===== config.mk =====
export PLATFORM = ihp-sg13g2
export DESIGN_NAME = machine_timer_device
export DESIGN_NICKNAME = d
export VERILOG_FILES = /design/src/rtl/machine_timer_device_pkg.sv /design/src/rtl/machine_timer_tick_gen.sv /design/src/rtl/machine_timer_device.sv
export SDC_FILE = /design/constraint.sdc
export NUM_CORES = 1
export LEC_CHECK = 0
export BUFFER_PORTS_ARGS = -buffer_cell sg13g2_buf_2
export CAP_MARGIN = 40
export CORE_MARGIN = 20
export CORE_UTILIZATION = 65
export CTS_CLUSTER_DIAMETER = 200
export DETAILED_ROUTE_END_ITERATION = 10
export PLACE_DENSITY = 0.87
export RECOVER_POWER = 50
export SKIP_CTS_REPAIR_TIMING = 1
export SLEW_MARGIN = 20
export SYNTH_ARGS = -nofsm -noshare
export SYNTH_HDL_FRONTEND = slang
export SYNTH_SLANG_ARGS = --single-unit

===== constraint.sdc =====
create_clock -name clock_i -period 4.9 [get_ports clock_i]
set_input_delay 0.49 -clock clock_i [delete_from_list [all_inputs] [get_ports clock_i]]
set_output_delay 0.49 -clock clock_i [all_outputs]
set_load 0.01 [all_outputs]

===== src/rtl/machine_timer_device_pkg.sv =====
// Register map, reset constants and byte-strobe merge helper for the machine timer.
package machine_timer_device_pkg;

  localparam logic [2:0] OFF_MTIME_LO    = 3'd0;
  localparam logic [2:0] OFF_MTIME_HI    = 3'd1;
  localparam logic [2:0] OFF_MTIMECMP_LO = 3'd2;
  localparam logic [2:0] OFF_MTIMECMP_HI = 3'd3;
  localparam logic [2:0] OFF_CTRL        = 3'd4;
  localparam logic [2:0] OFF_PRESCALE    = 3'd5;

  localparam int          CTRL_ENABLE_BIT   = 0;
  localparam logic [63:0] MTIME_RESET       = 64'd0;
  localparam logic [63:0] MTIMECMP_RESET    = 64'hFFFF_FFFF_FFFF_FFFF;
  localparam logic        CTRL_ENABLE_RESET = 1'b1;

  function automatic logic [31:0] apply_strobe(input logic [31:0] old_val,
                                               input logic [31:0] wdata,
                                               input logic [3:0]  strb);
    logic [31:0] res;
    res = old_val;
    for (int i = 0; i < 4; i++) begin
      if (strb[i]) res[8*i +: 8] = wdata[8*i +: 8];
    end
    return res;
  endfunction

endpackage


===== src/rtl/machine_timer_tick_gen.sv =====
// Prescaler: emits a one-cycle tick every PRESCALE+1 enabled cycles; counter frozen while disabled.
module machine_timer_tick_gen (
  input  logic        clock_i,
  input  logic        reset_n_i,
  input  logic        enable_i,
  input  logic [15:0] prescale_i,
  input  logic        clear_i,
  output logic        tick_o
);

  logic [15:0] count_q, count_d;

  always_comb begin
    tick_o  = enable_i && (count_q == prescale_i);
    count_d = count_q;
    // A prescale rewrite restarts the period from zero regardless of enable.
    if (clear_i) begin
      count_d = '0;
    end else if (enable_i) begin
      count_d = tick_o ? '0 : count_q + 16'd1;
    end
  end

  always_ff @(posedge clock_i) begin
    if (!reset_n_i) begin
      count_q <= '0;
    end else begin
      count_q <= count_d;
    end
  end

endmodule


===== src/rtl/machine_timer_device.sv =====
// Memory-mapped RISC-V machine timer (64-bit mtime/mtimecmp, prescaled tick, level irq)
// on one system_bus device slot; every access is acknowledged exactly one cycle later.
module machine_timer_device
  import machine_timer_device_pkg::*;
#(
  parameter logic [15:0] RESET_PRESCALE = 16'd0
) (
  input  logic        clock_i,
  input  logic        reset_n_i,
  input  logic [31:0] rw_address_i,
  output logic [31:0] read_data_o,
  input  logic        read_request_i,
  output logic        read_response_o,
  input  logic [31:0] write_data_i,
  input  logic [3:0]  write_strobe_i,
  input  logic        write_request_i,
  output logic        write_response_o,
  output logic        timer_irq_o
);

  logic [63:0] mtime_q, mtime_d;
  logic [63:0] mtimecmp_q, mtimecmp_d;
  logic        enable_q, enable_d;
  logic [15:0] prescale_q, prescale_d;
  logic [31:0] read_data_q, read_data_d;
  logic        read_response_q, read_response_d;
  logic        write_response_q, write_response_d;
  logic        timer_irq_q, timer_irq_d;
  logic        tick;
  logic        prescale_clear;
  logic [31:0] rd_mux;
  logic [2:0]  offset;
  logic        unused_addr;

  assign offset      = rw_address_i[4:2];
  assign unused_addr = ^{rw_address_i[31:5], rw_address_i[1:0]};

  machine_timer_tick_gen u_tick_gen (
    .clock_i    (clock_i),
    .reset_n_i  (reset_n_i),
    .enable_i   (enable_q),
    .prescale_i (prescale_q),
    .clear_i    (prescale_clear),
    .tick_o     (tick)
  );

  always_comb begin
    rd_mux = '0;
    case (offset)
      OFF_MTIME_LO:    rd_mux = mtime_q[31:0];
      OFF_MTIME_HI:    rd_mux = mtime_q[63:32];
      OFF_MTIMECMP_LO: rd_mux = mtimecmp_q[31:0];
      OFF_MTIMECMP_HI: rd_mux = mtimecmp_q[63:32];
      OFF_CTRL:        rd_mux = {31'd0, enable_q};
      OFF_PRESCALE:    rd_mux = {16'd0, prescale_q};
      default:         rd_mux = '0;
    endcase
  end

  always_comb begin
    mtime_d          = tick ? mtime_q + 64'd1 : mtime_q;
    mtimecmp_d       = mtimecmp_q;
    enable_d         = enable_q;
    prescale_d       = prescale_q;
    prescale_clear   = 1'b0;
    read_data_d      = read_request_i ? rd_mux : read_data_q;
    read_response_d  = read_request_i;
    write_response_d = write_request_i;
    timer_irq_d      = (mtime_q >= mtimecmp_q);

    // A write to either mtime half replaces the whole next value, so the tick is dropped for both halves.
    if (write_request_i) begin
      case (offset)
        OFF_MTIME_LO:
          mtime_d = {mtime_q[63:32], apply_strobe(mtime_q[31:0], write_data_i, write_strobe_i)};
        OFF_MTIME_HI:
          mtime_d = {apply_strobe(mtime_q[63:32], write_data_i, write_strobe_i), mtime_q[31:0]};
        OFF_MTIMECMP_LO:
          mtimecmp_d[31:0] = apply_strobe(mtimecmp_q[31:0], write_data_i, write_strobe_i);
        OFF_MTIMECMP_HI:
          mtimecmp_d[63:32] = apply_strobe(mtimecmp_q[63:32], write_data_i, write_strobe_i);
        OFF_CTRL:
          if (write_strobe_i[0]) enable_d = write_data_i[CTRL_ENABLE_BIT];
        OFF_PRESCALE: begin
          prescale_clear = 1'b1;
          if (write_strobe_i[0]) prescale_d[7:0]  = write_data_i[7:0];
          if (write_strobe_i[1]) prescale_d[15:8] = write_data_i[15:8];
        end
        default: ;
      endcase
    end
  end

  always_ff @(posedge clock_i) begin
    if (!reset_n_i) begin
      mtime_q          <= MTIME_RESET;
      mtimecmp_q       <= MTIMECMP_RESET;
      enable_q         <= CTRL_ENABLE_RESET;
      prescale_q       <= RESET_PRESCALE;
      read_data_q      <= '0;
      read_response_q  <= 1'b0;
      write_response_q <= 1'b0;
      timer_irq_q      <= 1'b0;
    end else begin
      mtime_q          <= mtime_d;
      mtimecmp_q       <= mtimecmp_d;
      enable_q         <= enable_d;
      prescale_q       <= prescale_d;
      read_data_q      <= read_data_d;
      read_response_q  <= read_response_d;
      write_response_q <= write_response_d;
      timer_irq_q      <= timer_irq_d;
    end
  end

  assign read_data_o      = read_data_q;
  assign read_response_o  = read_response_q;
  assign write_response_o = write_response_q;
  assign timer_irq_o      = timer_irq_q;

endmodule


==> results of run 1 <==
[cells in the final DEF (no fill, tap or decap), drive strengths merged, types with 19 or more instances in the layout]
master	synthesis	routed
a221oi	66	66
and2	54	54
nand2b	62	62
nor2	136	136
nand2	230	230
xnor2	38	38
nor3	57	57
a22oi	43	43
o21ai	159	159
buf	157	241
nor2b	31	31
a21oi	80	80
and3	19	19
nand4	33	33
inv	69	73
dfrbpq	196	196
nor4	19	19
nand3	95	95
tiehi	1	196
xor2	23	23
[flip-flops by register name, indices dropped and copies added (netlist names)]
| register | cells |
|---|---|
| mtimecmp_q | 64 |
| read_response_o | 1 |
| u_tick_gen.count_q | 16 |
| read_data_o | 32 |
| enable_q | 1 |
| timer_irq_o | 1 |
| prescale_q | 16 |
| mtime_q | 64 |
| write_response_o | 1 |
[worst min-delay path, stage by stage]
cell and delay [ns]:
sg13g2_buf_2 0.08, sg13g2_nand2_1 0.04, sg13g2_a21oi_1 0.05
[path summary, 6_finish.rpt]
path                     end  slack [ns]  depth (start not counted)
max              mtime_q[62]        2.34                         10
min            prescale_q[4]        0.31                          3
max reg2reg      mtime_q[62]        2.34                         10
min reg2reg  read_data_o[14]        0.31                          2
[cells by family after synthesis]
kind of cell / share of synthesized area, %
buffers and inverters: 7.94
flip-flops: 40.9
AO/OA/AOI/OAI: 15.9
other: 0.0309
multiplexers: 2.98
XOR/XNOR: 3.77
AND/OR/NAND/NOR: 28.4
[stage by stage]
stage               std cells  setup slack [ns]  utilization [%]  area [µm²]
floorplan                1830              2.92                -       24900
global placement         1865              2.45             71.0       24900
detailed placement       1865              2.36             71.0       24900
CTS                      1918              2.41             75.4       26500
global route             1918              2.12             75.2       26400
finish                   1918              2.34             75.2       26400
[layer usage]
layer | vias to the layer above | routed length, µm | global-route usage, %
Metal5 | - | 567 | 0.253
Metal3 | 900 | 25600 | 23.2
Metal2 | 5879 | 24400 | 32.7
Metal1 | 6226 | - | -
Metal4 | 36 | 5290 | 0.933
[cell type report]
class                      instances  area, µm²
clock buffer                      49       1500
inverter                          69        377
multi-input combinational       1212      12000
clock inverter                     4       21.8
tie                              196       1420
fill                            1551       8720
sequential                       196       9600
timing repair buffer             192       1460
[where the power goes]
group	switching [W]	internal, W
registers	0.0000370	0.00216
clock network	0.000513	0.000972
logic	0.000202	0.000103
==> out/results.ini, run 1 <==
[logic_synthesis]
synth_instances = 1635
most_numerous_cell_types_in_the_synthesized_netlist = sg13g2_nand2_1 (229), sg13g2_dfrbpq_1 (196), sg13g2_o21ai_1 (159), sg13g2_nor2_1 (136), sg13g2_buf_1 (121)
post_synth_instance_area_um2 = 23500
count_of_unique_library_cells_instantiated_by_yosys = 37
yosys.area.top_type = sg13g2_dfrbpq_1
yosys_register_bits = 196
synth_top_cell_area_share_pct = 40.9
synth-seq-area-share_pct = 40.9
synth.most_common_cell = sg13g2_nand2_1
avgSynthCellArea_um2 = 14.4
synth_ff_type = sg13g2_dfrbpq_1
synth_warnings = 1
synth.area.top_cells = sg13g2_dfrbpq_1 (41%), sg13g2_nand2_1 (7.1%), sg13g2_o21ai_1 (6.1%), sg13g2_nor2_1 (4.2%), sg13g2_a221oi_1 (4.1%)

[setup_path]
cp_data_arrival_time_ns = 2.79
critical_path_peak_fanout = 8
crit_path_top_delay_cell = sg13g2_or4_1
worstSetupEndpointType = flip-flop
setup.worst_path.start_class = flip-flop
worst-path-buf-inv = 1
critical_path.cell_chain = nand4_1 -> or4_1 -> nor4_1 -> and4_1 -> buf_1 -> nand4_1 -> nor4_2 -> a21oi_1 -> nand2b_1 -> a221oi_1
r2r-start = mtime_q[9]
slowest_delay_ns = 0.31
setup_cp_type = reg -> reg
critical_path.most_common_cell = sg13g2_nand4_1
critPathTopFamily = simple AND/OR/NAND/NOR gates
required_ns = 5.13
worstSetupStartpoint = mtime_q[9]

[floorplan]
core_area_um2 = 35100
start_util_pct = 66.9
die-area_um2 = 52900
design.portCount = 107
rows = 49
die_x_um = 230
floorplan.tapcells = 0
die_height_um = 230

[placed_design]
hpwl_um = 43100
routability_driven_placement_congestion_ratio = 0.545
place.port_buffers = 77

[sta]
fin_crit_sh_pct = 52.3
final-setup-viol-count = 0
final-max-slew-violation-count = 0
final_count_of_hold_timing_violations = 0
fin_hold_ws_ns = 0.308
rsz0062_at_grt = no
worst-slew-pin-transition_ns = 0.470
fanout_violations = 1
period_minus_slack_ns = 2.56
max-slew-margin-rel_pct = 81.2
fin_worst_skew_ns = 0.0170
fmaxAchievable_mhz = 390
fin_setup_tns_ns = 0

[grt]
gr_ovfl_total = 0
first_pass_grt_wire_length_um = 85800
via_count_of_the_first_global_routing_pass = 12400
gr-usage-all-layers_pct = 14.0
grt_antenna_before_repair = 0
grt_start_max_net_pins = 17

[pwr]
report.power.total_w = 0.00398
leakage_nw = 695
p_per_area_nw_per_um2 = 151
ir_drop_mv = 5.30

[clocking]
tritoncts.num_buffers = 49
cts_tree = built
cts-htree-levels = 5
insertion_delay_ns = 0.38
cts.sinks = 196
clock_tree.buffer_depth = 3
clk_pin_slew_ns = 0.03
clockRootBuffer = sg13g2_buf_8

[routing]
route.vias.total = 13000
router_iterations_before_antenna_repair = 5
detail_route.drc_violations = 0
number_of_nets_with_antenna_violations_after_routing = 0
detail_route.iter0.violations = 1081
routed_wire_length_um = 55800
routed_via_density = 6.80
route.detailed.wl_per_inst_um = 29.1

[status]
outcome = finished, violations left
violations = max-fanout violations

[layout]
final_layout_size_suffix_gt1_share_pct = 5.06
area_overhead_of_the_layout_relative_to_synthesis_pct = 12.4
nNetsFinal = 1988
diodes = 0

[worst_hold_path]
hold_path_class = in -> reg
holdCritStartpoint = write_data_i[4]

[job]
timing.max_cap.violations = 0

Note: power is estimated with default switching activity, not from simulation.
==> run 2, diff against run 1 <==
CORE_UTILIZATION = 55   (was 65)
PLACE_DENSITY = 0.78   (was 0.87)
clock period = 2.2 ns   (was 4.9 ns; I/O delays follow)
==> run 2 against run 1 <==
  * The run still ends with max-fanout violations unresolved
  * Sequential share of layout area decreased by 0.54 points
  * Clock-buffer cell count is the same
  * Final cell count is 2.3% higher
  * Critical endpoint unchanged
  * Design area grew 1.5%
  * Core utilization shrank 10 points
  * Clock power rose by 120%
  * Fmax increased by 20%
  * Clock skew shrank 0.010 ns
  * Register-to-register slack lost 2.3 ns
  * Critical path depth increased by 1
  * Flip-flop and latch count unchanged
  * First-iteration DRC count decreased by 3.1%
==> out/results.ini, run 2 (synthesized netlist as in run 1, its figures left out) <==
[sta]
fin_crit_sh_pct = 97.5
max-slew-margin-rel_pct = 79.8
final-setup-viol-count = 0
fin_worst_skew_ns = 0.00685
final-max-slew-violation-count = 0
fanout_violations = 1
fmaxAchievable_mhz = 466
final_count_of_hold_timing_violations = 0
period_minus_slack_ns = 2.14
worst-slew-pin-transition_ns = 0.506

[placed_design]
hpwl_um = 44900
place.port_buffers = 77
cell_count_after_placement = 1903
routability_driven_placement_congestion_ratio = 0.531
placedInstanceArea_um2 = 25200

[setup_path]
cp_data_arrival_time_ns = 2.38
setup_cp_type = reg -> reg
setup.worst_path.start_class = flip-flop
worstSetupEndpointType = flip-flop
critical_path_peak_fanout = 5
required_ns = 2.43

[floorplan]
floorplan.tapcells = 0
die_height_um = 247
rows = 53
die-area_um2 = 60800
start_util_pct = 56.8
design.portCount = 107
core_area_um2 = 41400
die_x_um = 247

[grt]
via_count_of_the_first_global_routing_pass = 12700
grt_antenna_before_repair = 0
first_pass_grt_wire_length_um = 86800
grt_start_max_net_pins = 17
gr_ovfl_total = 0
gr-usage-all-layers_pct = 12.2

[routing]
routed_wire_length_um = 57100
metal2Wirelength_um = 25000
number_of_nets_with_antenna_violations_after_routing = 0
route.vias.total = 13100
route.detailed.wl_per_inst_um = 29.1
router_iterations_before_antenna_repair = 5
detail_route.iter0.violations = 1047
routed-wl-metal3_um = 27400
routed_via_density = 6.66
metal4WireLength_um = 4350
detail_route.drc_violations = 0
top_layer = Metal5

[layout]
fin_cells = 1962
final_common_cell = sg13g2_nand2_1
diodes = 0
fin_area_um2 = 26800
final_layout_size_suffix_gt1_share_pct = 5.76
layout.cells.most_common_list = sg13g2_nand2_1 (229), sg13g2_dfrbpq_1 (196), sg13g2_tiehi (196)
nNetsFinal = 2032
area_overhead_of_the_layout_relative_to_synthesis_pct = 14.1

[worst_hold_path]
hold_path_class = in -> reg

[clocking]
clk_pin_slew_ns = 0.03
cts_tree = built
tritoncts.num_buffers = 49
cts.sinks = 196
clock_tree.buffer_depth = 3
clockRootBuffer = sg13g2_buf_8
insertion_delay_ns = 0.38
cts-htree-levels = 5

[status]
violations = max-fanout violations
outcome = finished, violations left

[job]
timing.max_cap.violations = 0

[pwr]
leakage_nw = 1040
p_per_area_nw_per_um2 = 331
ir_drop_mv = 9.92

[run 2: area by class of cell]
type / instances / area, µm²
Inverter: 69 / 377
Fill cell: 2148 / 14500
Sequential cell: 196 / 9600
Clock inverter: 4 / 21.8
Timing Repair Buffer: 236 / 1820
Clock buffer: 49 / 1500
Multi-Input combinational cell: 1212 / 12100
Tie cell: 196 / 1420
[run 2: report_power, final]
part	total [W]	switching, W	internal (W)
combinational	0.000705	0.000463	0.000242
sequential	0.00488	0.0000750	0.00480
clock	0.00330	0.00113	0.00217
total	0.00888	0.00167	0.00721
[run 2: worst paths after layout]
check / from / depth (start not counted) / end / slack, ns
hold reg to reg: read_data_o[22] / 2 / read_data_o[22] / 0.31
setup reg to reg: mtime_q[14] / 11 / mtime_q[62] / 0.06
setup / recovery: mtime_q[14] / 11 / mtime_q[62] / 0.06
hold / removal: write_data_i[6] / 3 / prescale_q[6] / 0.06
[run 2: metal layers]
metal   track usage, %  vias to the layer above
Metal5               0                        -
Metal4           0.620                       38
Metal3            21.1                      709
Metal2            27.6                     6006
Metal1               -                     6317
[run 2: per-stage QoR]
stage	total power [W]	setup TNS [ns]	hold WS [ns]	util, %	setup slack, ns
finish	0.00888	0	0.0624	64.8	0.0552
global route	0.00910	-0.0136	0.0448	64.8	-0.00626
CTS	0.00887	0	0.0350	64.8	0.0415
detailed placement	0.00560	0	0.300	61.1	0.0594
global placement	0.00558	0	0.300	61.1	0.159
floorplan	0.00536	0	0.294	-	0.221
[run 2: critical path, cell delays in order, from the launching register on]
cell and delay [ns]:
sg13g2_dfrbpq_1 0.22, sg13g2_nand4_1 0.11, sg13g2_buf_2 0.12, sg13g2_or4_1 0.27, sg13g2_nor4_2 0.17, sg13g2_and4_2 0.25
sg13g2_nand4_1 0.15, sg13g2_buf_1 0.15, sg13g2_nor4_2 0.21, sg13g2_a21oi_1 0.11, sg13g2_nand2b_1 0.10, sg13g2_a221oi_1 0.13
==> run 3, diff against run 2 <==
CORE_UTILIZATION = 65   (was 55)
CTS_BUF_LIST = sg13g2_buf_8   (was unset)
PLACE_DENSITY = 0.87   (was 0.78)
clock period = 2.7 ns   (was 2.2 ns; I/O delays follow)
==> run 3 against run 2 <==
  * The run still ends with max-fanout violations unresolved
  * Critical path type unchanged
  * Sequential share of layout area rose by 0.95 points
  * Combinational power fell by 20%
  * Power fell by 24%
  * Final cell count fell by 1.8%
  * Largest cell class unchanged
  * Worst hold slack improved by 0.12 ns
==> out/results.ini, run 3 (synthesized netlist as in run 1, its figures left out) <==
[routing]
routed_via_density = 6.70
routed-wl-metal3_um = 26000
detail_route.drc_violations = 0
metal2Wirelength_um = 25300
metal4WireLength_um = 4630
route.vias.total = 12900
routed_wire_length_um = 56100
router_iterations_before_antenna_repair = 5
route.detailed.wl_per_inst_um = 29.1
number_of_nets_with_antenna_violations_after_routing = 0
detail_route.iter0.violations = 1175

[floorplan]
design.portCount = 107
start_util_pct = 66.9
floorplan.tapcells = 0
core_area_um2 = 35100
die-area_um2 = 52900
die_x_um = 230
rows = 49
die_height_um = 230

[sta]
fmaxAchievable_mhz = 421
final-setup-viol-count = 0
worst-slew-pin-transition_ns = 0.491
fin_setup_tns_ns = 0
max-slew-margin-rel_pct = 80.4
finalWorstSetupSlack_ns = 0.324
final_count_of_hold_timing_violations = 0
rsz0062_at_grt = no
period_minus_slack_ns = 2.38
fanout_violations = 1
final-max-slew-violation-count = 0
fin_crit_sh_pct = 88.0
fin_worst_skew_ns = 0.00877

[setup_path]
worstSetupEndpointType = flip-flop
setup.worst_path.start_class = flip-flop
required_ns = 2.87
critical_path_peak_fanout = 6
setup_cp_type = reg -> reg
cp_data_arrival_time_ns = 2.55

[grt]
grt_antenna_before_repair = 0
gr_ovfl_total = 0
gr-usage-all-layers_pct = 14.0
grt_start_max_net_pins = 17
via_count_of_the_first_global_routing_pass = 12200
first_pass_grt_wire_length_um = 85500

[layout]
area_overhead_of_the_layout_relative_to_synthesis_pct = 11.2
nNetsFinal = 1996
layout.cells.most_common_list = sg13g2_nand2_1 (229), sg13g2_dfrbpq_1 (196), sg13g2_tiehi (196)
final_layout_size_suffix_gt1_share_pct = 4.98
diodes = 0
final_common_cell = sg13g2_nand2_1
fillerInstances = 1611

[worst_hold_path]
hold_path_class = in -> reg

[placed_design]
dp_slack_ns = 0.404
hpwl_um = 44300
routability_driven_placement_congestion_ratio = 0.521
place.port_buffers = 77

[status]
violations = max-fanout violations
outcome = finished, violations left

[pwr]
leakage_nw = 697
p_per_area_nw_per_um2 = 258
ir_drop_mv = 7.88
report.power.total_w = 0.00673

[clocking]
cts.sinks = 196
clk_pin_slew_ns = 0.03
clock_tree.buffer_depth = 3
cts-htree-levels = 5
cts_tree = built
clockRootBuffer = sg13g2_buf_8
insertion_delay_ns = 0.31
tritoncts.num_buffers = 49

[job]
timing.max_cap.violations = 0

run 3: final timing paths:
| check | startpoint | end | slack, ns | depth (start not counted) |
|---|---|---|---|---|
| min | write_data_i[18] | mtimecmp_q[18] | 0.18 | 3 |
| max | mtime_q[10] | mtime_q[44] | 0.32 | 10 |
| max reg2reg | mtime_q[10] | mtime_q[44] | 0.32 | 10 |
| min reg2reg | read_data_o[15] | read_data_o[15] | 0.30 | 2 |
run 3: critical path, stage by stage, from the launching register on:
cell and delay (ns):
sg13g2_dfrbpq_1 0.27, sg13g2_nand4_1 0.30, sg13g2_or4_1 0.30, sg13g2_nor4_1 0.18, sg13g2_and4_1 0.29, sg13g2_buf_1 0.19, sg13g2_nand2_2 0.14, sg13g2_nor4_2 0.17
sg13g2_nand2_1 0.14, sg13g2_and3_1 0.12, sg13g2_nor4_1 0.13
run 3: per-stage QoR:
stage	util, %	instance area [µm²]	hold slack [ns]	instances
after global routing	74.3	26100	0.159	1926
after floorplan	-	24900	0.294	1830
after CTS	74.5	26200	0.159	1926
final	74.3	26100	0.184	1926
after global placement	71.2	25000	0.301	1873
after detailed placement	71.2	25000	0.302	1873
run 3: report_power, final:
group | total [W] | switching [W] | internal, W
Combinational | 0.000561 | 0.000372 | 0.000189
Sequential | 0.00398 | 0.0000701 | 0.00391
Clock | 0.00218 | 0.000849 | 0.00133
Total | 0.00673 | 0.00129 | 0.00544
run 3: metal layers:
layer   vias to the layer above  GRT usage [%]  share of wire [%]
Metal1                     6241              -                  -
Metal2                     5840           33.0                 45
Metal3                      809           23.0                 46
Metal4                       23          0.724                8.2
Metal5                        -          0.133               0.37
run 3: cell type report:
cell class | count | area, µm² | share of cell area [%]
clock buffer | 49 | 1160 | 4.43
clock inverter | 4 | 21.8 | 0.0834
inverter | 69 | 377 | 1.45
sequential | 196 | 9600 | 36.8
tie | 196 | 1420 | 5.45
multi-input combinational | 1212 | 12000 | 46.0
timing repair buffer | 200 | 1520 | 5.82
